This run uses the ASAP7 PDK with modified .lib files. The gates' delay, capacitance and power values were changed, so the results differ from those of the original ASAP7. The other PDK files (.lef, .gds, wire RC) are unchanged.

### config.mk
export PLATFORM = asap7
export DESIGN_NAME = enigma_step_ctrl_flat
export DESIGN_NICKNAME = d
export VERILOG_FILES = /design/src/rtl/enigma_pkg.sv /design/src/rtl/enigma_step_ctrl_if.sv /design/src/rtl/onehot_encode26.sv /design/src/rtl/enigma_step_ctrl.sv /design/src/flat_wrapper.sv
export SDC_FILE = /design/constraint.sdc
export NUM_CORES = 1
export LEC_CHECK = 0
export BUFFER_PORTS_ARGS = -buffer_cell BUFx4_ASAP7_75t_R
export CELL_PAD_IN_SITES_DETAIL_PLACEMENT = 1
export CELL_PAD_IN_SITES_GLOBAL_PLACEMENT = 2
export CORE_ASPECT_RATIO = 0.5
export CORE_MARGIN = 3
export CORE_UTILIZATION = 38
export CORNER = TC
export DETAILED_ROUTE_END_ITERATION = 7
export HOLD_SLACK_MARGIN = 10.0
export PLACE_DENSITY_LB_ADDON = 0.2
export SLEW_MARGIN = 40
export SYNTH_ARGS = -nofsm -noshare
export SYNTH_HDL_FRONTEND = slang
export SYNTH_SLANG_ARGS = --single-unit
export TC_NLDM_LIB_FILES = /design/modified/asap7sc7p5t_AO_RVT_TT_nldm_211120.lib /design/modified/asap7sc7p5t_INVBUF_RVT_TT_nldm_220122.lib /design/modified/asap7sc7p5t_OA_RVT_TT_nldm_211120.lib /design/modified/asap7sc7p5t_SIMPLE_RVT_TT_nldm_211120.lib /design/modified/asap7sc7p5t_SEQ_RVT_TT_nldm_220123.lib
### constraint.sdc
# times in ps, capacitances in fF
create_clock -name CLK -period 1710 [get_ports CLK]
set_input_delay 256.5 -clock CLK [delete_from_list [all_inputs] [get_ports CLK]]
set_output_delay 256.5 -clock CLK [all_outputs]
set_load 2 [all_outputs]
### src/rtl/enigma_pkg.sv
// Shared types and helpers for the Enigma keypress sequencer.
// Latency: n/a (types and pure functions only).
// Backpressure: n/a.
// Contents: ALPHA, letter_t, onehot_t, step_state_t, inc26, sanitize26, letter_onehot.
package enigma_pkg;

  localparam int ALPHA = 26;

  typedef logic [4:0]       letter_t;
  typedef logic [ALPHA-1:0] onehot_t;

  typedef enum logic [1:0] {
    IDLE   = 2'd0,
    STEP   = 2'd1,
    SETTLE = 2'd2,
    DONE   = 2'd3
  } step_state_t;

  // Rotor advance modulo 26 (25 wraps to 0).
  function automatic letter_t inc26(input letter_t x);
    return (x >= letter_t'(ALPHA - 1)) ? '0 : x + 5'd1;
  endfunction

  // Out-of-alphabet load values are forced to 0.
  function automatic letter_t sanitize26(input letter_t x);
    return (x > letter_t'(ALPHA - 1)) ? '0 : x;
  endfunction

  function automatic onehot_t letter_onehot(input letter_t x);
    return onehot_t'(1) << x;
  endfunction

endpackage

### src/rtl/enigma_step_ctrl_if.sv
// Bundle of all non-clock signals between the sequencer and its neighbours.
// Latency: n/a (wiring only).
// Backpressure: KEY_VALID/KEY_READY on the input side, OUT_VALID/OUT_READY on the result side.
// Modports: slave = the sequencer, master = front end / rotor stack / consumer side.
interface enigma_step_ctrl_if;
  import enigma_pkg::*;

  logic          KEY_VALID;
  logic          KEY_READY;
  letter_t       KEY_IDX;
  logic          LOAD;
  logic [14:0]   LOAD_POS;   // {L, M, R}
  letter_t       POS_L;
  letter_t       POS_M;
  letter_t       POS_R;
  onehot_t       PATH_IN;
  onehot_t       PATH_OUT;
  logic          OUT_VALID;
  logic          OUT_READY;
  letter_t       OUT_IDX;
  logic          ERR;

  modport slave (
    input  KEY_VALID, KEY_IDX, LOAD, LOAD_POS, PATH_OUT, OUT_READY,
    output KEY_READY, POS_L, POS_M, POS_R, PATH_IN, OUT_VALID, OUT_IDX, ERR
  );

  modport master (
    output KEY_VALID, KEY_IDX, LOAD, LOAD_POS, PATH_OUT, OUT_READY,
    input  KEY_READY, POS_L, POS_M, POS_R, PATH_IN, OUT_VALID, OUT_IDX, ERR
  );

endinterface

### src/rtl/onehot_encode26.sv
// One-hot to letter index encoder with a single-hot flag.
// Latency: combinational.
// Backpressure: none.
// Ports: oh_i (26-bit one-hot), idx_o (highest set bit position), single_o (exactly one bit set).
module onehot_encode26
  import enigma_pkg::*;
(
  input  onehot_t oh_i,
  output letter_t idx_o,
  output logic    single_o
);

  logic [4:0] n_set;

  always_comb begin
    idx_o = '0;
    n_set = '0;
    for (int i = 0; i < ALPHA; i++) begin
      if (oh_i[i]) begin
        idx_o = letter_t'(i);
        n_set = n_set + 5'd1;
      end
    end
    single_o = (n_set == 5'd1);
  end

endmodule

### src/rtl/enigma_step_ctrl.sv
// Keypress sequencer: steps three rotors (with double step), drives the letter into the rotor path, captures the result.
// Latency: key accepted at edge E0 -> positions/PATH_IN after E0+1 -> capture and OUT_VALID after E0+1+SETTLE_CYCLES.
// Backpressure: KEY_READY low outside IDLE (and while LOAD); OUT_READY low holds the result in DONE indefinitely.
// Ports: CLK, RST_N (async active-low); bus.slave carries key handshake, LOAD/LOAD_POS, POS_L/M/R,
//        PATH_IN/PATH_OUT, result handshake OUT_VALID/OUT_READY/OUT_IDX, and sticky ERR.
module enigma_step_ctrl
  import enigma_pkg::*;
#(
  parameter int NOTCH_R       = 21,
  parameter int NOTCH_M       = 4,
  parameter int SETTLE_CYCLES = 2
) (
  input  logic              CLK,
  input  logic              RST_N,
  enigma_step_ctrl_if.slave bus
);

  typedef logic [7:0] cnt_t;

  localparam letter_t NR       = letter_t'(NOTCH_R);
  localparam letter_t NM       = letter_t'(NOTCH_M);
  localparam cnt_t    CNT_INIT = cnt_t'(SETTLE_CYCLES - 1);

  step_state_t state_q, state_d;
  letter_t     pos_l_q, pos_l_d;
  letter_t     pos_m_q, pos_m_d;
  letter_t     pos_r_q, pos_r_d;
  letter_t     idx_q, idx_d;
  letter_t     out_idx_q, out_idx_d;
  cnt_t        cnt_q, cnt_d;
  logic        err_q, err_d;

  letter_t     enc_idx;
  logic        enc_single;

  logic        key_fire;
  logic        key_ok;
  logic        settle_done;

  onehot_encode26 u_enc (
    .oh_i     (bus.PATH_OUT),
    .idx_o    (enc_idx),
    .single_o (enc_single)
  );

  // LOAD masks the key handshake so it wins when both arrive together.
  assign key_fire    = (state_q == IDLE) && bus.KEY_VALID && !bus.LOAD;
  assign key_ok      = (bus.KEY_IDX <= letter_t'(ALPHA - 1));
  assign settle_done = (state_q == SETTLE) && (cnt_q == '0);

  // ---------------- FSM: state register ----------------
  always_ff @(posedge CLK or negedge RST_N) begin
    if (!RST_N) state_q <= IDLE;
    else        state_q <= state_d;
  end

  // ---------------- FSM: next state ----------------
  always_comb begin
    state_d = state_q;
    unique case (state_q)
      IDLE:    if (key_fire && key_ok) state_d = STEP;
      STEP:    state_d = SETTLE;
      SETTLE:  if (cnt_q == '0) state_d = DONE;
      DONE:    if (bus.OUT_READY) state_d = IDLE;
      default: state_d = IDLE;
    endcase
  end

  // ---------------- FSM: outputs ----------------
  always_comb begin
    bus.KEY_READY = 1'b0;
    bus.OUT_VALID = 1'b0;
    bus.PATH_IN   = '0;
    unique case (state_q)
      IDLE:    bus.KEY_READY = !bus.LOAD;
      SETTLE:  bus.PATH_IN   = letter_onehot(idx_q);
      DONE:    bus.OUT_VALID = 1'b1;
      default: ;
    endcase
  end

  assign bus.POS_L   = pos_l_q;
  assign bus.POS_M   = pos_m_q;
  assign bus.POS_R   = pos_r_q;
  assign bus.OUT_IDX = out_idx_q;
  assign bus.ERR     = err_q;

  // ---------------- Datapath next state ----------------
  always_comb begin
    pos_l_d   = pos_l_q;
    pos_m_d   = pos_m_q;
    pos_r_d   = pos_r_q;
    idx_d     = idx_q;
    out_idx_d = out_idx_q;
    cnt_d     = cnt_q;
    err_d     = err_q;

    unique case (state_q)
      IDLE: begin
        if (bus.LOAD) begin
          pos_l_d = sanitize26(bus.LOAD_POS[14:10]);
          pos_m_d = sanitize26(bus.LOAD_POS[9:5]);
          pos_r_d = sanitize26(bus.LOAD_POS[4:0]);
          err_d   = 1'b0;
        end else if (key_fire) begin
          // Bad letters are swallowed: flag and stay idle.
          if (key_ok) idx_d = bus.KEY_IDX;
          else        err_d = 1'b1;
        end
      end
      STEP: begin
        // All conditions use pre-step positions. M moving when it already sits on
        // its own notch is the double-step anomaly.
        pos_r_d = inc26(pos_r_q);
        if ((pos_r_q == NR) || (pos_m_q == NM)) pos_m_d = inc26(pos_m_q);
        if (pos_m_q == NM)                      pos_l_d = inc26(pos_l_q);
        cnt_d = CNT_INIT;
      end
      SETTLE: begin
        if (settle_done) begin
          // A broken path (no or multiple bits) still yields a result, as letter 0.
          out_idx_d = enc_single ? enc_idx : '0;
          if (!enc_single) err_d = 1'b1;
        end else begin
          cnt_d = cnt_q - cnt_t'(1);
        end
      end
      default: ;
    endcase
  end

  always_ff @(posedge CLK or negedge RST_N) begin
    if (!RST_N) begin
      pos_l_q   <= '0;
      pos_m_q   <= '0;
      pos_r_q   <= '0;
      idx_q     <= '0;
      out_idx_q <= '0;
      cnt_q     <= '0;
      err_q     <= 1'b0;
    end else begin
      pos_l_q   <= pos_l_d;
      pos_m_q   <= pos_m_d;
      pos_r_q   <= pos_r_d;
      idx_q     <= idx_d;
      out_idx_q <= out_idx_d;
      cnt_q     <= cnt_d;
      err_q     <= err_d;
    end
  end

endmodule

### src/flat_wrapper.sv
// flat-port wrapper written by rule: the top's interface ports become plain ports
module enigma_step_ctrl_flat import enigma_pkg::*;
#(
  parameter int NOTCH_R       = 21,
  parameter int NOTCH_M       = 4,
  parameter int SETTLE_CYCLES = 2
)
  (CLK, RST_N, bus_KEY_VALID, bus_KEY_IDX, bus_LOAD, bus_LOAD_POS, bus_PATH_OUT, bus_OUT_READY, bus_KEY_READY, bus_POS_L, bus_POS_M, bus_POS_R, bus_PATH_IN, bus_OUT_VALID, bus_OUT_IDX, bus_ERR);
  enigma_step_ctrl_if bus_i ();
  input  logic CLK;
  input  logic RST_N;
  input wire logic [$bits(bus_i.KEY_VALID)-1:0] bus_KEY_VALID;
  input wire logic [$bits(bus_i.KEY_IDX)-1:0] bus_KEY_IDX;
  input wire logic [$bits(bus_i.LOAD)-1:0] bus_LOAD;
  input wire logic [$bits(bus_i.LOAD_POS)-1:0] bus_LOAD_POS;
  input wire logic [$bits(bus_i.PATH_OUT)-1:0] bus_PATH_OUT;
  input wire logic [$bits(bus_i.OUT_READY)-1:0] bus_OUT_READY;
  output wire logic [$bits(bus_i.KEY_READY)-1:0] bus_KEY_READY;
  output wire logic [$bits(bus_i.POS_L)-1:0] bus_POS_L;
  output wire logic [$bits(bus_i.POS_M)-1:0] bus_POS_M;
  output wire logic [$bits(bus_i.POS_R)-1:0] bus_POS_R;
  output wire logic [$bits(bus_i.PATH_IN)-1:0] bus_PATH_IN;
  output wire logic [$bits(bus_i.OUT_VALID)-1:0] bus_OUT_VALID;
  output wire logic [$bits(bus_i.OUT_IDX)-1:0] bus_OUT_IDX;
  output wire logic [$bits(bus_i.ERR)-1:0] bus_ERR;
  assign bus_i.KEY_VALID = bus_KEY_VALID;
  assign bus_i.KEY_IDX = bus_KEY_IDX;
  assign bus_i.LOAD = bus_LOAD;
  assign bus_i.LOAD_POS = bus_LOAD_POS;
  assign bus_i.PATH_OUT = bus_PATH_OUT;
  assign bus_i.OUT_READY = bus_OUT_READY;
  assign bus_KEY_READY = bus_i.KEY_READY;
  assign bus_POS_L = bus_i.POS_L;
  assign bus_POS_M = bus_i.POS_M;
  assign bus_POS_R = bus_i.POS_R;
  assign bus_PATH_IN = bus_i.PATH_IN;
  assign bus_OUT_VALID = bus_i.OUT_VALID;
  assign bus_OUT_IDX = bus_i.OUT_IDX;
  assign bus_ERR = bus_i.ERR;
  enigma_step_ctrl #(.NOTCH_R(NOTCH_R), .NOTCH_M(NOTCH_M), .SETTLE_CYCLES(SETTLE_CYCLES)) u_core (.CLK(CLK), .RST_N(RST_N), .bus(bus_i));
endmodule
### asap7_excerpts/config.mk
# Some lines of asap7/config.mk
# The design's config.mk overrides what is set with ?=.
export DONT_USE_CELLS          = *x1p*_ASAP7* *xp*_ASAP7*
export DONT_USE_CELLS          += SDF* ICG*
export IO_PLACER_H             ?= M4
export IO_PLACER_V             ?= M5
export MIN_ROUTING_LAYER       ?= M2
export MIN_CLK_ROUTING_LAYER   ?= M4
export MAX_ROUTING_LAYER       ?= M7
### asap7_excerpts/tech.lef
# Some lines of asap7/lef/asap7_tech_1x_201209.lef
LAYER M2
  TYPE ROUTING ;
  DIRECTION HORIZONTAL ;
  WIDTH 0.018 ;
  PITCH 0.045 0.036 ;
END M2
LAYER M3
  TYPE ROUTING ;
  DIRECTION VERTICAL ;
  PITCH 0.036 ;
  WIDTH 0.018 ;
END M3
LAYER M4
  TYPE ROUTING ;
  DIRECTION HORIZONTAL ;
  PITCH 0.048 ;
  WIDTH 0.024 ;
END M4
LAYER M5
  TYPE ROUTING ;
  DIRECTION VERTICAL ;
  PITCH 0.048 ;
  WIDTH 0.024 ;
END M5
LAYER M6
  TYPE ROUTING ;
  DIRECTION HORIZONTAL ;
  PITCH 0.064 ;
  WIDTH 0.032 ;
END M6
LAYER M7
  TYPE ROUTING ;
  DIRECTION VERTICAL ;
  PITCH 0.064 ;
  WIDTH 0.032 ;
  TYPE ROUTING ;
  DIRECTION VERTICAL ;
END M7
# Some lines of asap7/lef/asap7sc7p5t_28_R_1x_220121a.lef
SITE asap7sc7p5t
  CLASS CORE ;
  SIZE 0.054 BY 0.270 ;
END asap7sc7p5t
### asap7_excerpts/setRC.tcl
# Some lines of asap7/setRC.tcl
# kohm/um and fF/um, for estimates until the routed wires are extracted.
set_layer_rc -layer M2 -resistance 4.62311E-02 -capacitance 1.84542E-01
set_layer_rc -layer M3 -resistance 3.63251E-02 -capacitance 1.53955E-01
set_layer_rc -layer M4 -resistance 2.03083E-02 -capacitance 1.89434E-01
set_layer_rc -layer M5 -resistance 1.93005E-02 -capacitance 1.71593E-01
set_layer_rc -layer M6 -resistance 1.18619E-02 -capacitance 1.76146E-01
set_layer_rc -layer M7 -resistance 1.25311E-02 -capacitance 1.47030E-01
set_wire_rc -signal -resistance 3.23151E-02 -capacitance 1.73323E-01
set_wire_rc -clock -resistance 5.13971E-02 -capacitance 1.44549E-01
### asap7_excerpts/modified/cells.lib
/* modified .lib (not the original values) */
/* An excerpt, not the whole library; the values are the modified ones that the flow read. Cells:
   for some kinds of gate, the type with the most instances after synthesis of run 1. It also covers
   part of the worst setup path after synthesis of run 1. Some of that path's arcs have their delay
   table, with only the index points near the path's slews and loads. Of an arc's conditions, only
   those that set its delay on the path are kept. The other tables are samples, cut to their first
   index points. All files have the units and conditions of the first. Other cells, attributes and
   tables are omitted. */
/* /design/modified/asap7sc7p5t_AO_RVT_TT_nldm_211120.lib (modified) */
library (asap7sc7p5t_AO_RVT_TT_nldm_211120) {
  delay_model : table_lookup;
  capacitive_load_unit (1,ff);
  leakage_power_unit : "1pW";
  time_unit : "1ps";
  voltage_unit : "1V";
  nom_voltage : 0.7;
  lu_table_template (delay_template_7x7_x1) {
    variable_1 : input_net_transition;
    variable_2 : total_output_net_capacitance;
  }
  power_lut_template (power_template_7x7_x1) {
    variable_1 : input_transition_time;
    variable_2 : total_output_net_capacitance;
  }
  cell (AO21x1_ASAP7_75t_R) {
    area : 0.08748;
    leakage_power () {
      value : 213.546;
    }
    pin (Y) {
      direction : output;
      function : "(A1 * A2) + (B)";
      internal_power () {
        related_pin : "B";
        when : "(!A1 * !A2)";
        rise_power (power_template_7x7_x1) {
          index_1 ("5, 10, 20");
          index_2 ("0.72, 1.44, 2.88");
          values ( \
            "0.135436, 0.140869, 0.145316", \
            "0.129862, 0.134988, 0.139599", \
            "0.1244, 0.12872, 0.134539" \
          );
        }
      }
    }
    pin (A1) {
      direction : input;
      capacitance : 0.706152;
      rise_capacitance : 0.706152;
      fall_capacitance : 0.695298;
    }
    pin (A2) {
      direction : input;
      capacitance : 0.723925;
      rise_capacitance : 0.723925;
      fall_capacitance : 0.723405;
    }
    pin (B) {
      direction : input;
      capacitance : 0.724836;
      rise_capacitance : 0.716928;
      fall_capacitance : 0.724836;
    }
  }
  cell (AO32x1_ASAP7_75t_R) {
    area : 0.11664;
    pin (Y) {
      direction : output;
      function : "(A1 * A2 * A3) + (B1 * B2)";
      timing () {
        related_pin : "B1";
        timing_sense : positive_unate;
        timing_type : combinational;
        when : "(A1 * A2 * !A3 * B2)";
        cell_fall (delay_template_7x7_x1) {
          index_1 ("5, 10");
          index_2 ("0.72, 1.44, 2.88");
          values ( \
            "31.5102, 35.3373, 41.7448", \
            "33.0921, 37.0438, 43.341" \
          );
        }
      }
    }
    pin (A1) {
      direction : input;
      capacitance : 0.638047;
      rise_capacitance : 0.633109;
      fall_capacitance : 0.638047;
    }
    pin (A2) {
      direction : input;
      capacitance : 0.529427;
      rise_capacitance : 0.529427;
      fall_capacitance : 0.524741;
    }
    pin (A3) {
      direction : input;
      capacitance : 0.590965;
      rise_capacitance : 0.590965;
      fall_capacitance : 0.585535;
    }
    pin (B1) {
      direction : input;
      capacitance : 0.562675;
      rise_capacitance : 0.562675;
      fall_capacitance : 0.562657;
    }
    pin (B2) {
      direction : input;
      capacitance : 0.509439;
      rise_capacitance : 0.509439;
      fall_capacitance : 0.502252;
    }
  }
}
/* /design/modified/asap7sc7p5t_INVBUF_RVT_TT_nldm_220122.lib (modified) */
library (asap7sc7p5t_INVBUF_RVT_TT_nldm_211120) {
  lu_table_template (delay_template_7x7_x1) {
    variable_1 : input_net_transition;
    variable_2 : total_output_net_capacitance;
  }
  cell (BUFx2_ASAP7_75t_R) {
    area : 0.0729;
    leakage_power () {
      value : 349.251;
    }
    pin (Y) {
      direction : output;
      function : "A";
    }
    pin (A) {
      direction : input;
      capacitance : 0.635792;
      rise_capacitance : 0.635792;
      fall_capacitance : 0.635734;
    }
  }
  cell (BUFx3_ASAP7_75t_R) {
    area : 0.08748;
    pin (Y) {
      direction : output;
      function : "A";
      timing () {
        related_pin : "A";
        timing_sense : positive_unate;
        timing_type : combinational;
        cell_fall (delay_template_7x7_x1) {
          index_1 ("5, 10, 20");
          index_2 ("5.76, 11.52, 23.04");
          values ( \
            "16.5165, 21.371, 30.6343", \
            "17.7562, 22.6272, 31.8963", \
            "20.4201, 25.1676, 34.4281" \
          );
        }
      }
    }
    pin (A) {
      direction : input;
      capacitance : 0.749212;
      rise_capacitance : 0.749212;
      fall_capacitance : 0.749184;
    }
  }
  cell (INVx1_ASAP7_75t_R) {
    area : 0.04374;
    leakage_power () {
      value : 78.7846;
    }
    pin (Y) {
      direction : output;
      function : "!A";
      timing () {
        related_pin : "A";
        timing_sense : negative_unate;
        timing_type : combinational;
        cell_fall (delay_template_7x7_x1) {
          index_1 ("80, 160");
          index_2 ("1.44, 2.88");
          values ( \
            "23.4807, 32.8646", \
            "30.9265, 43.9218" \
          );
        }
      }
    }
    pin (A) {
      direction : input;
      capacitance : 0.669522;
      rise_capacitance : 0.669522;
      fall_capacitance : 0.669219;
    }
  }
}
/* /design/modified/asap7sc7p5t_OA_RVT_TT_nldm_211120.lib (modified) */
library (asap7sc7p5t_OA_RVT_TT_nldm_211120) {
  lu_table_template (delay_template_7x7_x1) {
    variable_1 : input_net_transition;
    variable_2 : total_output_net_capacitance;
  }
  cell (OA21x2_ASAP7_75t_R) {
    area : 0.10206;
    leakage_power () {
      value : 291.628;
    }
    pin (Y) {
      direction : output;
      function : "(A1 * B) + (A2 * B)";
    }
    pin (A1) {
      direction : input;
      capacitance : 0.704449;
      rise_capacitance : 0.694874;
      fall_capacitance : 0.704449;
    }
    pin (A2) {
      direction : input;
      capacitance : 0.742812;
      rise_capacitance : 0.741583;
      fall_capacitance : 0.742812;
    }
    pin (B) {
      direction : input;
      capacitance : 0.727271;
      rise_capacitance : 0.727271;
      fall_capacitance : 0.717691;
    }
  }
  cell (OA221x2_ASAP7_75t_R) {
    area : 0.23328;
    pin (Y) {
      direction : output;
      function : "(A1 * B1 * C) + (A1 * B2 * C) + (A2 * B1 * C) + (A2 * B2 * C)";
      timing () {
        related_pin : "C";
        timing_sense : positive_unate;
        timing_type : combinational;
        when : "(A1 * !A2 * B1 * !B2)";
        cell_fall (delay_template_7x7_x1) {
          index_1 ("5, 10, 20, 40");
          index_2 ("1.44, 2.88, 5.76");
          values ( \
            "28.642, 32.863, 39.6784", \
            "30.4168, 34.632, 41.4476", \
            "34.5162, 38.7171, 45.5341", \
            "42.6174, 46.8309, 53.6714" \
          );
        }
      }
    }
    pin (A1) {
      direction : input;
      capacitance : 1.09989;
      rise_capacitance : 1.09989;
      fall_capacitance : 1.08904;
    }
    pin (A2) {
      direction : input;
      capacitance : 1.1787;
      rise_capacitance : 1.1787;
      fall_capacitance : 1.15835;
    }
    pin (B1) {
      direction : input;
      capacitance : 1.07644;
      rise_capacitance : 1.07644;
      fall_capacitance : 1.06706;
    }
    pin (B2) {
      direction : input;
      capacitance : 1.15894;
      rise_capacitance : 1.15894;
      fall_capacitance : 1.14051;
    }
    pin (C) {
      direction : input;
      capacitance : 1.14062;
      rise_capacitance : 1.13994;
      fall_capacitance : 1.14062;
    }
  }
}
/* /design/modified/asap7sc7p5t_SIMPLE_RVT_TT_nldm_211120.lib (modified) */
library (asap7sc7p5t_SIMPLE_RVT_TT_nldm_211120) {
  lu_table_template (delay_template_7x7_x1) {
    variable_1 : input_net_transition;
    variable_2 : total_output_net_capacitance;
  }
  power_lut_template (power_template_7x7_x1) {
    variable_1 : input_transition_time;
    variable_2 : total_output_net_capacitance;
  }
  cell (AND3x1_ASAP7_75t_R) {
    area : 0.08748;
    leakage_power () {
      value : 227.718;
    }
    pin (Y) {
      direction : output;
      function : "(A * B * C)";
    }
    pin (A) {
      direction : input;
      capacitance : 0.666423;
      rise_capacitance : 0.665685;
      fall_capacitance : 0.666423;
    }
    pin (B) {
      direction : input;
      capacitance : 0.624907;
      rise_capacitance : 0.624907;
      fall_capacitance : 0.611444;
    }
    pin (C) {
      direction : input;
      capacitance : 0.624088;
      rise_capacitance : 0.624088;
      fall_capacitance : 0.609383;
    }
  }
  cell (AND5x1_ASAP7_75t_R) {
    area : 0.11664;
    pin (Y) {
      direction : output;
      function : "(A * B * C * D * E)";
      timing () {
        related_pin : "E";
        timing_sense : positive_unate;
        timing_type : combinational;
        cell_rise (delay_template_7x7_x1) {
          index_1 ("20, 40");
          index_2 ("5.76, 11.52, 23.04");
          values ( \
            "82.1709, 112.766, 172.129", \
            "85.4894, 116.109, 175.482" \
          );
        }
      }
    }
    pin (A) {
      direction : input;
      capacitance : 0.582463;
      rise_capacitance : 0.580304;
      fall_capacitance : 0.582463;
    }
    pin (B) {
      direction : input;
      capacitance : 0.528458;
      rise_capacitance : 0.528458;
      fall_capacitance : 0.516387;
    }
    pin (C) {
      direction : input;
      capacitance : 0.527409;
      rise_capacitance : 0.527409;
      fall_capacitance : 0.514021;
    }
    pin (D) {
      direction : input;
      capacitance : 0.529035;
      rise_capacitance : 0.529035;
      fall_capacitance : 0.514452;
    }
    pin (E) {
      direction : input;
      capacitance : 0.570677;
      rise_capacitance : 0.570677;
      fall_capacitance : 0.55496;
    }
  }
  cell (FAx1_ASAP7_75t_R) {
    area : 0.20412;
    pin (CON) {
      direction : output;
      function : "(!A * !B) + (!A * !CI) + (!B * !CI)";
    }
    pin (SN) {
      direction : output;
      function : "(A * B * !CI) + (A * !B * CI) + (!A * B * CI) + (!A * !B * !CI)";
      timing () {
        related_pin : "B";
        timing_sense : positive_unate;
        timing_type : combinational;
        when : "(A * !CI)";
        cell_rise (delay_template_7x7_x1) {
          index_1 ("20, 40, 80");
          index_2 ("1.44, 2.88");
          values ( \
            "52.2915, 78.7425", \
            "58.5895, 84.9783", \
            "69.8697, 98.4601" \
          );
        }
      }
    }
    pin (A) {
      direction : input;
      capacitance : 1.66253;
      rise_capacitance : 1.65919;
      fall_capacitance : 1.66253;
    }
    pin (B) {
      direction : input;
      capacitance : 1.81701;
      rise_capacitance : 1.81623;
      fall_capacitance : 1.81701;
    }
    pin (CI) {
      direction : input;
      capacitance : 1.35996;
      rise_capacitance : 1.35799;
      fall_capacitance : 1.35996;
    }
  }
  cell (MAJx2_ASAP7_75t_R) {
    area : 0.13122;
    leakage_power () {
      value : 430.644;
    }
    pin (Y) {
      direction : output;
      function : "(A * B) + (A * C) + (B * C)";
    }
    pin (A) {
      direction : input;
      capacitance : 0.543832;
      rise_capacitance : 0.543501;
      fall_capacitance : 0.543832;
    }
    pin (B) {
      direction : input;
      capacitance : 1.02622;
      rise_capacitance : 1.01808;
      fall_capacitance : 1.02622;
    }
    pin (C) {
      direction : input;
      capacitance : 0.872699;
      rise_capacitance : 0.872699;
      fall_capacitance : 0.871942;
    }
  }
  cell (NAND2x1_ASAP7_75t_R) {
    area : 0.08748;
    leakage_power () {
      value : 153.276;
    }
    pin (Y) {
      direction : output;
      function : "(!A) + (!B)";
      timing () {
        related_pin : "A";
        timing_sense : negative_unate;
        timing_type : combinational;
        cell_rise (delay_template_7x7_x1) {
          index_1 ("5, 10, 20");
          index_2 ("0.72, 1.44, 2.88");
          values ( \
            "12.1412, 15.6093, 22.3737", \
            "14.1482, 17.7302, 24.472", \
            "18.4283, 21.9428, 28.7681" \
          );
        }
      }
    }
    pin (A) {
      direction : input;
      capacitance : 1.22783;
      rise_capacitance : 1.22783;
      fall_capacitance : 1.18292;
    }
    pin (B) {
      direction : input;
      capacitance : 1.22801;
      rise_capacitance : 1.22617;
      fall_capacitance : 1.22801;
    }
  }
  cell (NOR2x1_ASAP7_75t_R) {
    area : 0.08748;
    leakage_power () {
      value : 186.283;
    }
    pin (Y) {
      direction : output;
      function : "(!A * !B)";
      timing () {
        related_pin : "A";
        timing_sense : negative_unate;
        timing_type : combinational;
        cell_rise (delay_template_7x7_x1) {
          index_1 ("5, 10");
          index_2 ("0.72, 1.44");
          values ( \
            "8.07165, 10.5117", \
            "9.37932, 11.8386" \
          );
        }
      }
    }
    pin (A) {
      direction : input;
      capacitance : 1.33181;
      rise_capacitance : 1.28178;
      fall_capacitance : 1.33181;
    }
    pin (B) {
      direction : input;
      capacitance : 1.35285;
      rise_capacitance : 1.35285;
      fall_capacitance : 1.34956;
    }
  }
  cell (OR3x1_ASAP7_75t_R) {
    area : 0.08748;
    leakage_power () {
      value : 147.192;
    }
    pin (Y) {
      direction : output;
      function : "(A) + (B) + (C)";
      timing () {
        related_pin : "B";
        timing_sense : positive_unate;
        timing_type : combinational;
        cell_fall (delay_template_7x7_x1) {
          index_1 ("10, 20");
          index_2 ("0.72, 1.44, 2.88");
          values ( \
            "20.8565, 23.474, 27.8086", \
            "22.6053, 25.2238, 29.5559" \
          );
        }
      }
    }
    pin (A) {
      direction : input;
      capacitance : 0.615169;
      rise_capacitance : 0.615169;
      fall_capacitance : 0.612988;
    }
    pin (B) {
      direction : input;
      capacitance : 0.575184;
      rise_capacitance : 0.563413;
      fall_capacitance : 0.575184;
    }
    pin (C) {
      direction : input;
      capacitance : 0.575482;
      rise_capacitance : 0.562612;
      fall_capacitance : 0.575482;
    }
  }
  cell (TIEHIx1_ASAP7_75t_R) {
    area : 0.04374;
    leakage_power () {
      value : 2.4376;
    }
    pin (H) {
      direction : output;
      function : "1";
    }
  }
  cell (XNOR2x1_ASAP7_75t_R) {
    area : 0.17496;
    pin (Y) {
      direction : output;
      function : "(A * B) + (!A * !B)";
      timing () {
        related_pin : "A";
        timing_sense : positive_unate;
        timing_type : combinational;
        when : "B";
        cell_rise (delay_template_7x7_x1) {
          index_1 ("5, 10, 20");
          index_2 ("2.88, 5.76, 11.52");
          values ( \
            "19.9565, 24.9866, 34.2948", \
            "21.0935, 26.1834, 35.5913", \
            "23.6258, 28.6486, 38.0786" \
          );
        }
      }
    }
    pin (A) {
      direction : input;
      capacitance : 1.54995;
      rise_capacitance : 1.51609;
      fall_capacitance : 1.54995;
    }
    pin (B) {
      direction : input;
      capacitance : 1.54668;
      rise_capacitance : 1.53555;
      fall_capacitance : 1.54668;
    }
  }
  cell (XNOR2x2_ASAP7_75t_R) {
    area : 0.16038;
    leakage_power () {
      value : 482.535;
    }
    pin (Y) {
      direction : output;
      function : "(A * B) + (!A * !B)";
      internal_power () {
        related_pin : "B";
        when : "!A";
        rise_power (power_template_7x7_x1) {
          index_1 ("5, 10");
          index_2 ("1.44, 2.88");
          values ( \
            "0.661083, 0.671664", \
            "0.655738, 0.665881" \
          );
        }
      }
    }
    pin (A) {
      direction : input;
      capacitance : 0.992108;
      rise_capacitance : 0.987761;
      fall_capacitance : 0.992108;
    }
    pin (B) {
      direction : input;
      capacitance : 0.959155;
      rise_capacitance : 0.959155;
      fall_capacitance : 0.852485;
    }
  }
}
/* /design/modified/asap7sc7p5t_SEQ_RVT_TT_nldm_220123.lib (modified) */
library (asap7sc7p5t_SEQ_RVT_TT_nldm_220123) {
  lu_table_template (delay_template_7x7) {
    variable_1 : input_net_transition;
    variable_2 : total_output_net_capacitance;
  }
  power_lut_template (passive_power_template_7x1) {
    variable_1 : input_transition_time;
  }
  cell (DFFASRHQNx1_ASAP7_75t_R) {
    area : 0.37908;
    leakage_power () {
      value : 640.592;
    }
    pin (QN) {
      direction : output;
      function : "IQN";
      timing () {
        related_pin : "CLK";
        timing_sense : non_unate;
        timing_type : rising_edge;
        cell_rise (delay_template_7x7) {
          index_1 ("5, 10, 20");
          index_2 ("0.72, 1.44");
          values ( \
            "49.2346, 54.2137", \
            "50.8903, 55.8678", \
            "54.1115, 59.1056" \
          );
        }
      }
    }
    pin (CLK) {
      direction : input;
      capacitance : 0.50456;
      rise_capacitance : 0.50456;
      fall_capacitance : 0.502595;
      internal_power () {
        when : "(!D * !RESETN * !SETN * !QN)";
        rise_power (passive_power_template_7x1) {
          index_1 ("5, 10, 20");
          values ( \
            "0.429893, 0.425214, 0.417357" \
          );
        }
      }
    }
    pin (D) {
      direction : input;
      capacitance : 0.61223;
      rise_capacitance : 0.61223;
      fall_capacitance : 0.609043;
    }
    pin (RESETN) {
      direction : input;
      capacitance : 0.806371;
      rise_capacitance : 0.806371;
      fall_capacitance : 0.803683;
    }
    pin (SETN) {
      direction : input;
      capacitance : 1.1766;
      rise_capacitance : 1.17419;
      fall_capacitance : 1.1766;
    }
    ff (IQN,IQNN) {
      clear : "!SETN";
      clocked_on : "CLK";
      next_state : "!D";
      preset : "!RESETN";
    }
  }
}
# results with the modified .lib
Use of the excerpt's cells after synthesis of run 1
- instances and area (cell ; count ; total area (um2)):
    INVx1 ; 70 ; 3.062
    AO21x1 ; 55 ; 4.811
    DFFASRHQNx1 ; 36 ; 13.647
    AND3x1 ; 35 ; 3.062
    NAND2x1 ; 33 ; 2.887
    OA21x2 ; 31 ; 3.164
    OR3x1 ; 31 ; 2.712
    NOR2x1 ; 30 ; 2.624
    XNOR2x2 ; 23 ; 3.689
    BUFx2 ; 22 ; 1.604
    AO32x1 ; 18 ; 2.100
    XNOR2x1 ; 8 ; 1.400
    MAJx2 ; 7 ; 0.919
    BUFx3 ; 3 ; 0.262
    OA221x2 ; 2 ; 0.467
    FAx1 ; 1 ; 0.204
    AND5x1 ; 1 ; 0.117
    TIEHIx1 ; 1 ; 0.044
    types not in the excerpt (17) ; 118 ; 13.589
    all cells ; 525 ; 60.361

Worst setup path after synthesis of run 1, arc by arc
Ideal clock, no wire load.
- path type: input-to-reg
- input arrival: 256.5 ps
- arcs (cell ; timing arc ; edge in and out ; slew at the input (ps) ; load capacitance (fF) ; arc delay (ps)):
    XNOR2x1 ; B to Y ; rise to rise ; 0.0 ; 1.52 ; 16.6
    XNOR2x1 ; A to Y ; rise to rise ; 16.5 ; 2.91 ; 22.8
    XNOR2x2 ; B to Y ; rise to fall ; 26.5 ; 3.93 ; 36.7
    OA211x2 ; A1 to Y ; fall to fall ; 16.4 ; 1.14 ; 38.6
    OA221x2 ; B2 to Y ; fall to fall ; 16.7 ; 1.55 ; 40.8
    XNOR2x1 ; A to Y ; fall to fall ; 16.2 ; 1.70 ; 19.8
    XNOR2x2 ; A to Y ; fall to rise ; 14.3 ; 9.74 ; 39.4
    AND5x1 ; E to Y ; rise to rise ; 38.5 ; 2.31 ; 66.9
    OAI21x1 ; A2 to Y ; rise to fall ; 39.4 ; 1.14 ; 18.0
    OA221x2 ; C to Y ; fall to fall ; 19.9 ; 5.75 ; 45.4
    XOR2x2 ; B to Y ; fall to rise ; 32.1 ; 1.25 ; 33.0
    AND3x1 ; B to Y ; rise to rise ; 9.9 ; 1.82 ; 38.4
    FAx1 ; B to SN ; rise to rise ; 28.9 ; 2.41 ; 72.9
    INVx1 ; A to Y ; rise to fall ; 80.2 ; 2.72 ; 31.8
    AND3x1 ; A to Y ; fall to fall ; 35.9 ; 0.58 ; 28.6
    OR3x1 ; B to Y ; fall to fall ; 10.5 ; 0.59 ; 20.5
    OR4x1 ; D to Y ; fall to fall ; 8.1 ; 0.56 ; 26.6
    AO32x1 ; B1 to Y ; fall to fall ; 9.5 ; 0.75 ; 33.1
    BUFx3 ; A to Y ; fall to fall ; 13.6 ; 6.92 ; 19.7
    OAI22x1 ; B1 to Y ; fall to rise ; 14.6 ; 0.61 ; 16.4
- arrival time: 922.7 ps
- required time: 1683.8 ps
- slack: 761.1 ps

# results with the modified .lib
==> metrics, run 1 <==
Mapped Area=between 60 and 70 µm²; die height=14.9 µm; drt pass-1 iters=2; CTS Buffer Depth=2; GR Util M2=12.0%; # rows=32; Root Driver=BUFx4; critical path arrival=1038 ps; post-cts sizing count=0; multi-input logic area=41.7 µm²; Final Hold Vio Count=0; post-layout min period=1013 ps; Critical Path Start=bus_PATH_OUT[4]; Worst-path clk slew=18 ps; Initial Utilization=around 39%; period utilization=between 50% and 60%; vias in the first global route=4824; worst setup path class=in2reg; DRC=0; first-pass GRT wire length=2.46 mm; syn_area_per_cell=0.115 µm²; Fmax achieved=987 MHz; pwr dens=4180 nW/µm²; MaxCap Viol Count=0; port bufs=99; die width=around 24 µm; Top Ports=100; slowest CP cell=AND3x1; Area Overhead vs Synth=21.1%; Buf/Inv on CP=2; Core Footprint=153 µm²; post-detail-place hpwl=1.34 mm; ratio of cells with drive above 1 in the final layout=between 30 and 40%; Inst Count DP=698; routed wl M3=701 µm; Setup-failing EPs final=0; Synth warnings=1; Syn Inst Count=525; sequential area share after synthesis=a little under a quarter; FFs w/ async S/R, synth=100%; antenna diode count=0; hold_buf cts=0; crit-path cells=BUFx4, AND3x2, AO21x1, AOI22x1, AND3x1, OA21x2, AO21x1, AOI221x1, XOR2x2, AO21x1, OA221x2, XOR2x2, AND3x1, FAx1, INVx1, AND3x1, OR3x1, OR4x1, AO32x1, OA21x2; routed wire length per instance=2.26 µm; H-tree depth=2; NumNets Final=693; setup TNS=0 ps; Die ar.=355 µm²; post-synthesis cell type count=35; TritonCTS Buffers=5; Total GRT Usage=under 10%; wire length on M2=668 µm; static leakage=122 nW; DRT iter0 DRCs=137; Clock Skew=2.50 ps; GRT busiest layer=M2; RSZ-0062 raised after global routing=no; largest net degree at the start of global routing=37; Worst R2R Start=u_core.state_q[1]; most common cell after layout, fill and taps aside=BUFx4; Worst Path Max Fanout=8; Post-CTS Setup Bufs=0; Worst path top cell family by delay=compound AO/OA/AOI/OAI gates; Slew Viols, Final=0; hold_sp=u_core.bus.OUT_IDX[4]; Worst Setup End Kind=register; grt M4 use=1.66%; Worst-Skew Late Latency=approximately 41 ps; CTS tree=built; sequential standard cell area=13.6 µm²; Worst path max stage delay=83 ps; final std cells w/o fill=706; worst slew pin tran=149 ps; vias=5090; gpl congestion=0.527; status=completed; Top FF cell, synth=DFFASRHQNx1; global route overflow=0; FF+latch count, synth=36; CTS sink count=36; Setup crit start kind=input port; fillers=between 1000 and 1500; Antenna Nets Post-Route=0; Worst IR Drop VDD=802 µV; most frequent cells in the layout=104 x BUFx4, 70 x INVx1, 55 x AO21x1; global routing usage on M3=under 10%; vias per cell=7.21; Worst EP required=1735 ps; M4 wire length=~130 µm; Max-Slew Margin vs Limit=53.5%; Detailed Route WL=around 1.6 mm; hold crit path type=reg2reg
[final timing paths]
check	depth (start not counted)	slack [ps]	endpoint
worst max register to register	9	1256	u_core.cnt_q[6]
worst max-delay path	20	697	u_core.bus.ERR
max in group asynchronous	1	1466	u_core.bus.POS_M[3]
worst min-delay path	1	59	u_core.bus.OUT_IDX[4]
worst min register to register	1	59	u_core.bus.OUT_IDX[4]
min in group asynchronous	1	217	u_core.idx_q[0]
[metal layers]
| metal | vias to the layer above | share of wire [%] |
|---|---|---|
| M1 | 2009 | - |
| M2 | 2798 | 42 |
| M3 | 221 | 44 |
| M4 | 62 | 8.3 |
| M5 | 0 | 6.0 |
| M6 | 0 | 0 |
| M7 | - | 0 |
[power breakdown]
group          switching (mW)  internal (mW)  total [mW]
registers              0.0198         0.0579      0.0778
clock network         0.00949         0.0158      0.0253
logic                  0.0931          0.109       0.202
[final cells by class]
type | instances | share of cell area, %
clock buffer | 8 | 1.50
inverter | 70 | 4.19
multi-input combinational | 393 | 57.1
sequential | 36 | 18.7
tap | 64 | 2.55
tie | 36 | 2.15
timing repair buffer | 99 | 13.8
[worst reg2reg max path, stage by stage, from the launching register on]
cell and delay [ps]:
DFFASRHQNx1 111, INVx1 39, NAND2x1 30, AO21x1 47, INVx1 23, AND3x1 53
AND3x1 49, AND2x2 40, NAND2x1 19, AO32x1 39
[logic make-up after synthesis]
family	after synthesis	share of synthesized area, %
simple gates	190	28.4
fa+ha+maj	8	1.86
flops	36	22.6
buf+inv	95	8.16
compound gates	152	27.3
other cells	1	0.0725
xor+xnor	43	11.6
[Yosys cell counts, drive strengths merged (2+ instances only)]
| master | number | area share, % |
|---|---|---|
| NAND3 | 2 | 0.53 |
| INV | 70 | 5.1 |
| BUF | 25 | 3.1 |
| MAJ | 7 | 1.5 |
| NOR2 | 30 | 4.3 |
| AO22 | 3 | 0.65 |
| XOR2 | 12 | 3.2 |
| OAI21 | 9 | 1.7 |
| OA21 | 31 | 5.2 |
| OA221 | 2 | 0.77 |
| OR2 | 20 | 2.9 |
| AND3 | 36 | 5.2 |
| AND4 | 8 | 1.4 |
| OA211 | 7 | 1.4 |
| OR4 | 12 | 2.0 |
| XNOR2 | 31 | 8.4 |
| AND2 | 16 | 2.3 |
| AO32 | 18 | 3.5 |
| AO21 | 55 | 8.0 |
| OAI22 | 6 | 1.4 |
| AO221 | 7 | 1.7 |
| DFFASRHQN | 36 | 23 |
| NAND2 | 33 | 4.8 |
| AOI21 | 11 | 2.1 |
| OR3 | 31 | 4.5 |
[through the flow]
stage | hold slack [ps] | utilization, % | setup slack (ps) | total power, mW | cell area [µm²]
3_3_place_gp | 60.1 | 46.9 | 662 | 0.280 | 72.0
3_5_place_dp | 59.5 | 46.9 | 648 | 0.282 | 72.0
2_1_floorplan | 57.2 | - | 761 | 0.250 | 61.9
5_1_grt | 60.4 | 47.6 | 669 | 0.316 | 73.1
4_1_cts | 59.0 | 47.6 | 696 | 0.307 | 73.1
6_report | 58.7 | 47.6 | 697 | 0.305 | 73.1
[registers in the layout (all words and copies together) (netlist names)]
register and cells:
u_core.bus.POS_L 5, u_core.idx_q 5, u_core.bus.OUT_IDX 5, u_core.cnt_q 8, u_core.bus.POS_M 5, u_core.bus.POS_R 5
u_core.bus.ERR 1, u_core.state_q 2
No activity file was read; power rests on OpenSTA's default activity.
==> inputs of run 2 (changes only) <==
- CORE_UTILIZATION: 38 -> 31
- clock period: 1710 -> 926 ps (I/O delays scaled with it)
# results with the modified .lib
==> metrics, run 2 (synthesis results as in run 1) <==
Root Driver=BUFx4; Worst Path Max Fanout=9; status=completed; Fmax achieved=1180 MHz; die width=roughly 26 µm; Antenna Nets Post-Route=0; Worst-Skew Late Latency=41 ps; hold_buf cts=0; DRT iter0 DRCs=roughly 80; overall power=around 0.57 mW; Sw Share=39.8%; wire length on M2=733 µm; post-cts sizing count=0; NumNets Final=695; Pint=0.341 mW; fillers=1223; Max-Slew Margin vs Limit=54.2%; M4 wire length=102 µm; setup TNS=0 ps; CTS sink count=36; Worst Setup End Kind=register; Top Ports=100; antenna diode count=0; Final Hold Vio Count=0; # rows=35; static leakage=122 nW; combinational share of power=~67%; H-tree depth=2; port bufs=99; most common cell after layout, fill and taps aside=BUFx4; Setup-failing EPs final=0; Die ar.=408 µm²; routed wire length per instance=between 2 and 2.5 µm; worst setup path class=in2reg; post-layout min period=847 ps; largest net degree at the start of global routing=37; sequential standard cell area=13.6 µm²; Slew Viols, Final=0; ratio of cells with drive above 1 in the final layout=between 30% and 40%; Detailed Route WL=1.63 mm; Post-CTS Setup Bufs=0; TritonCTS Buffers=5; Setup crit start kind=input port; post-detail-place hpwl=1.37 mm; max layer used=M5; multi-input logic area=around 42 µm²; Sw Pwr=~0.23 mW; DRC=0; gpl congestion=0.537; MaxCap Viol Count=0; vias=5051; Reg power frac=25.3%; Worst-path clk slew=18 ps; pwr dens=7720 nW/µm²; CTS Buffer Depth=2; first-pass GRT wire length=2.49 mm; Worst IR Drop VDD=1360 µV; most frequent cells in the layout=104 x BUFx4, 70 x INVx1, 55 x AO21x1; Core Footprint=approximately 190 µm²; Clock Skew=2.65 ps; max reg flops=8; worst slew pin tran=approximately 150 ps; Initial Utilization=between 30% and 40%; Clock Power Share=8.2%; global route overflow=0; vias in the first global route=a little under 5000; drt pass-1 iters=4; routed wl M3=677 µm; die height=15.9 µm; hold crit path type=reg2reg; critical path arrival=between 800 and 900 ps; Area Overhead vs Synth=21.7%; Worst EP required=~940 ps; RSZ-0062 raised after global routing=no; period utilization=91.5%; Biggest register=u_core.cnt_q; Total GRT Usage=4.65%; vias per cell=7.07; CTS tree=built
run 2: cell count changes in the layout (fill, tap and decap cells not counted):
| cell | before | now |
|---|---|---|
| BUFx3 | 0 | 2 |
run 2: power by group through the flow:
stage / Combinational, mW / Clock (mW) / Sequential [mW]
6_report: 0.377 / 0.0465 / 0.143
5_1_grt: 0.395 / 0.0490 / 0.146
4_1_cts: 0.380 / 0.0473 / 0.144
3_5_place_dp: 0.379 / 0 / 0.145
3_3_place_gp: 0.378 / 0 / 0.145
2_1_floorplan: 0.334 / 0 / 0.128
run 2: metal layers:
layer | up-vias | GRT usage, %
M2 | 2773 | 11.2
M5 | 0 | 2.03
M7 | - | 0
M4 | 61 | 1.14
M3 | 203 | 8.29
M1 | 2014 | -
M6 | 0 | 0
run 2: metrics by stage:
stage | instance area [µm²] | hold slack [ps] | instances | utilization (%) | worst slack (ps)
CTS | 73.4 | 59.9 | 714 | 39.5 | 76.9
detailed placement | 72.3 | 60.4 | 706 | 38.9 | 37.2
finish | 73.4 | 59.5 | 714 | 39.5 | 78.7
floorplan | 61.9 | 57.2 | 560 | - | 94.7
global placement | 72.3 | 59.7 | 706 | 38.9 | 47.1
global route | 73.4 | 61.9 | 714 | 39.5 | 52.8
run 2: worst max-delay path, stage by stage:
cell and delay [ps]:
BUFx4 21, AND3x2 30, AO21x1 29, AOI22x1 34, AND3x1 44, BUFx3 21
XNOR2x1 21, XNOR2x2 45, AND5x1 52, OR3x1 26, OA221x2 56, XOR2x2 28
AND3x1 26, FAx1 26, INVx1 13, AO221x1 40, OR4x1 29, AO221x1 39
OR3x1 23, OR4x1 27, AO32x1 62, OAI22x1 28
run 2: worst paths after layout:
kind / from / end / slack (ps) / cells past startpoint
worst max-delay path: bus_PATH_OUT[4] / u_core.bus.OUT_IDX[2] / 79 / 22
worst max register to register: u_core.state_q[1] / u_core.cnt_q[6] / 471 / 9
min in group asynchronous: RST_N / u_core.idx_q[0] / 97 / 1
max in group asynchronous: RST_N / u_core.bus.POS_M[0] / 798 / 1
worst min-delay path: u_core.bus.OUT_IDX[2] / u_core.bus.OUT_IDX[2] / 59 / 1
worst min register to register: u_core.bus.OUT_IDX[2] / u_core.bus.OUT_IDX[2] / 59 / 1
run 2: final cells by class:
| type | count | share of cell area [%] |
|---|---|---|
| tap | 70 | 2.78 |
| timing repair buffer | 101 | 14.0 |
| clock buffer | 8 | 1.49 |
| tie | 36 | 2.14 |
| sequential | 36 | 18.6 |
| multi-input combinational | 393 | 56.8 |
| inverter | 70 | 4.17 |
==> inputs of run 3 (changes only) <==
- BUFFER_PORTS_ARGS: -buffer_cell BUFx4_ASAP7_75t_R -> default
- CORE_UTILIZATION: 31 -> 36
- DONT_BUFFER_PORTS: default -> 1
- PLACE_DENSITY: default -> 0.78
- PLACE_DENSITY_LB_ADDON: 0.2 -> default
# results with the modified .lib
==> metrics, run 3 (synthesis results as in run 1) <==
status=completed; ratio of cells with drive above 1 in the final layout=23.6%; H-tree depth=2; overall power=0.520 mW; post-detail-place hpwl=1.28 mm; worst slew pin tran=between 150 and 200 ps; largest net degree at the start of global routing=37; post-cts sizing count=0; Worst Setup End Kind=register; Post-CTS Setup Bufs=0; die height=15.2 µm; Setup crit start kind=input port; period utilization=92.5%; Worst Path Max Fanout=8; vias in the first global route=4413; Worst-Skew Late Latency=41 ps; post-layout min period=856 ps; cell area after placement=62.0 µm²; max reg flops=8; hold crit path type=reg2reg; hold_ws=59.4 ps; design area=62.9 µm²; DRT iter0 DRCs=142; crit-path cells=MAJx2, AO21x1, AOI22x1, AND3x1, OA21x2, AO21x1, AOI221x1, XOR2x2, AO21x1, OA221x2, XOR2x2, AND3x1, FAx1, INVx1, AO221x1, OR4x1, AO221x1, OR3x1, OR4x1, AO32x1, OAI22x1; Biggest register=u_core.cnt_q; pwr dens=around 8300 nW/µm²; Initial Utilization=37.1%; Worst-path clk slew=between 15 and 20 ps; critical path arrival=between 800 and 900 ps; gpl congestion=0.550; Max-Slew Margin vs Limit=52.0%; Final Hold Vio Count=0; most common cell after layout, fill and taps aside=INVx1; hold_buf cts=0; Slew Viols, Final=0; CTS sink count=36; most frequent cells in the layout=70 x INVx1, 55 x AO21x1, 36 x DFFASRHQNx1, 36 x TIEHIx1, 35 x AND3x1; first-pass GRT wire length=~2.3 mm; RSZ-0062 raised after global routing=no; Die ar.=368 µm²; Total GRT Usage=4.76%; Setup-failing EPs final=0; Area Overhead vs Synth=4.20%; port bufs=0; Antenna Nets Post-Route=0; static leakage=81.4 nW; antenna diode count=0; slowest CP cell=AND3x1; CTS Buffer Depth=2; MaxCap Viol Count=0; Clock Skew=about 2.5 ps; sequential standard cell area=13.6 µm²; worst setup path class=in2reg; vias per cell=7.64; DRC=0; TritonCTS Buffers=5; Detailed Route WL=1.53 mm; die width=roughly 24 µm; Worst EP required=about 940 ps; CTS tree=built; Top Ports=100; global route overflow=0; Fmax achieved=1170 MHz; routed wire length per instance=2.51 µm; fillers=1077; setup TNS=0 ps; Root Driver=BUFx4; vias=4651; # rows=33; Crit path top cell by count=AO21x1; Core Footprint=163 µm²; drt pass-1 iters=4; multi-input logic area=41.7 µm²; NumNets Final=595; Worst IR Drop VDD=1550 µV; Worst path max stage delay=81 ps
-- run 3: final timing paths --
kind / startpoint / endpoint / slack (ps) / cells after the start
worst min register to register: u_core.bus.OUT_IDX[1] / u_core.bus.OUT_IDX[1] / 59 / 1
min in group asynchronous: RST_N / u_core.idx_q[0] / 74 / 0
worst max-delay path: bus_PATH_OUT[3] / u_core.bus.OUT_IDX[3] / 70 / 21
max in group asynchronous: RST_N / u_core.bus.ERR / 834 / 0
worst min-delay path: u_core.bus.OUT_IDX[1] / u_core.bus.OUT_IDX[1] / 59 / 1
worst max register to register: u_core.state_q[1] / u_core.cnt_q[6] / 464 / 9
-- run 3: worst max-delay path: cells and delay by family --
kind	cells	cell delay, ps
AO/OA/AOI/OAI	11	405
AND/OR/NAND/NOR	5	187
XOR/XNOR	2	65
adder cells (fa/ha/maj)	2	57
buffers and inverters	1	13
-- run 3: metal layers --
layer / wire length [µm] / vias to the layer above / global-route usage, % / part of all wire (%)
M4: 154 / 65 / 2.02 / 10
M3: 665 / 226 / 8.86 / 44
M1: - / 1811 / - / -
M6: 0 / 0 / 0 / 0
M7: 0 / - / 0 / 0
M2: 583 / 2549 / 10.1 / 38
M5: 124 / 0 / 2.31 / 8.1
-- run 3: report_power, final --
group,switching (mW),internal (mW),leakage [nW]
logic,0.162,0.175,65.2
registers,0.0368,0.107,13.4
clock network,0.0164,0.0222,2.75
-- run 3: layout make-up --
cell class / instances / share of cell area, %
Sequential cell: 36 / 21.7
Timing Repair Buffer: 1 / 0.139
Tie cell: 36 / 2.50
Inverter: 70 / 4.87
Clock buffer: 7 / 1.37
Multi-Input combinational cell: 393 / 66.4
Tap cell: 66 / 3.06
-- run 3: stage by stage --
step,std cells,utilization (%),worst slack (ps)
final,609,38.7,69.9
after CTS,609,38.7,70.5
after global placement,602,38.1,43.4
after floorplan,560,-,94.7
after global routing,609,38.7,48.6
after detailed placement,602,38.1,31.8
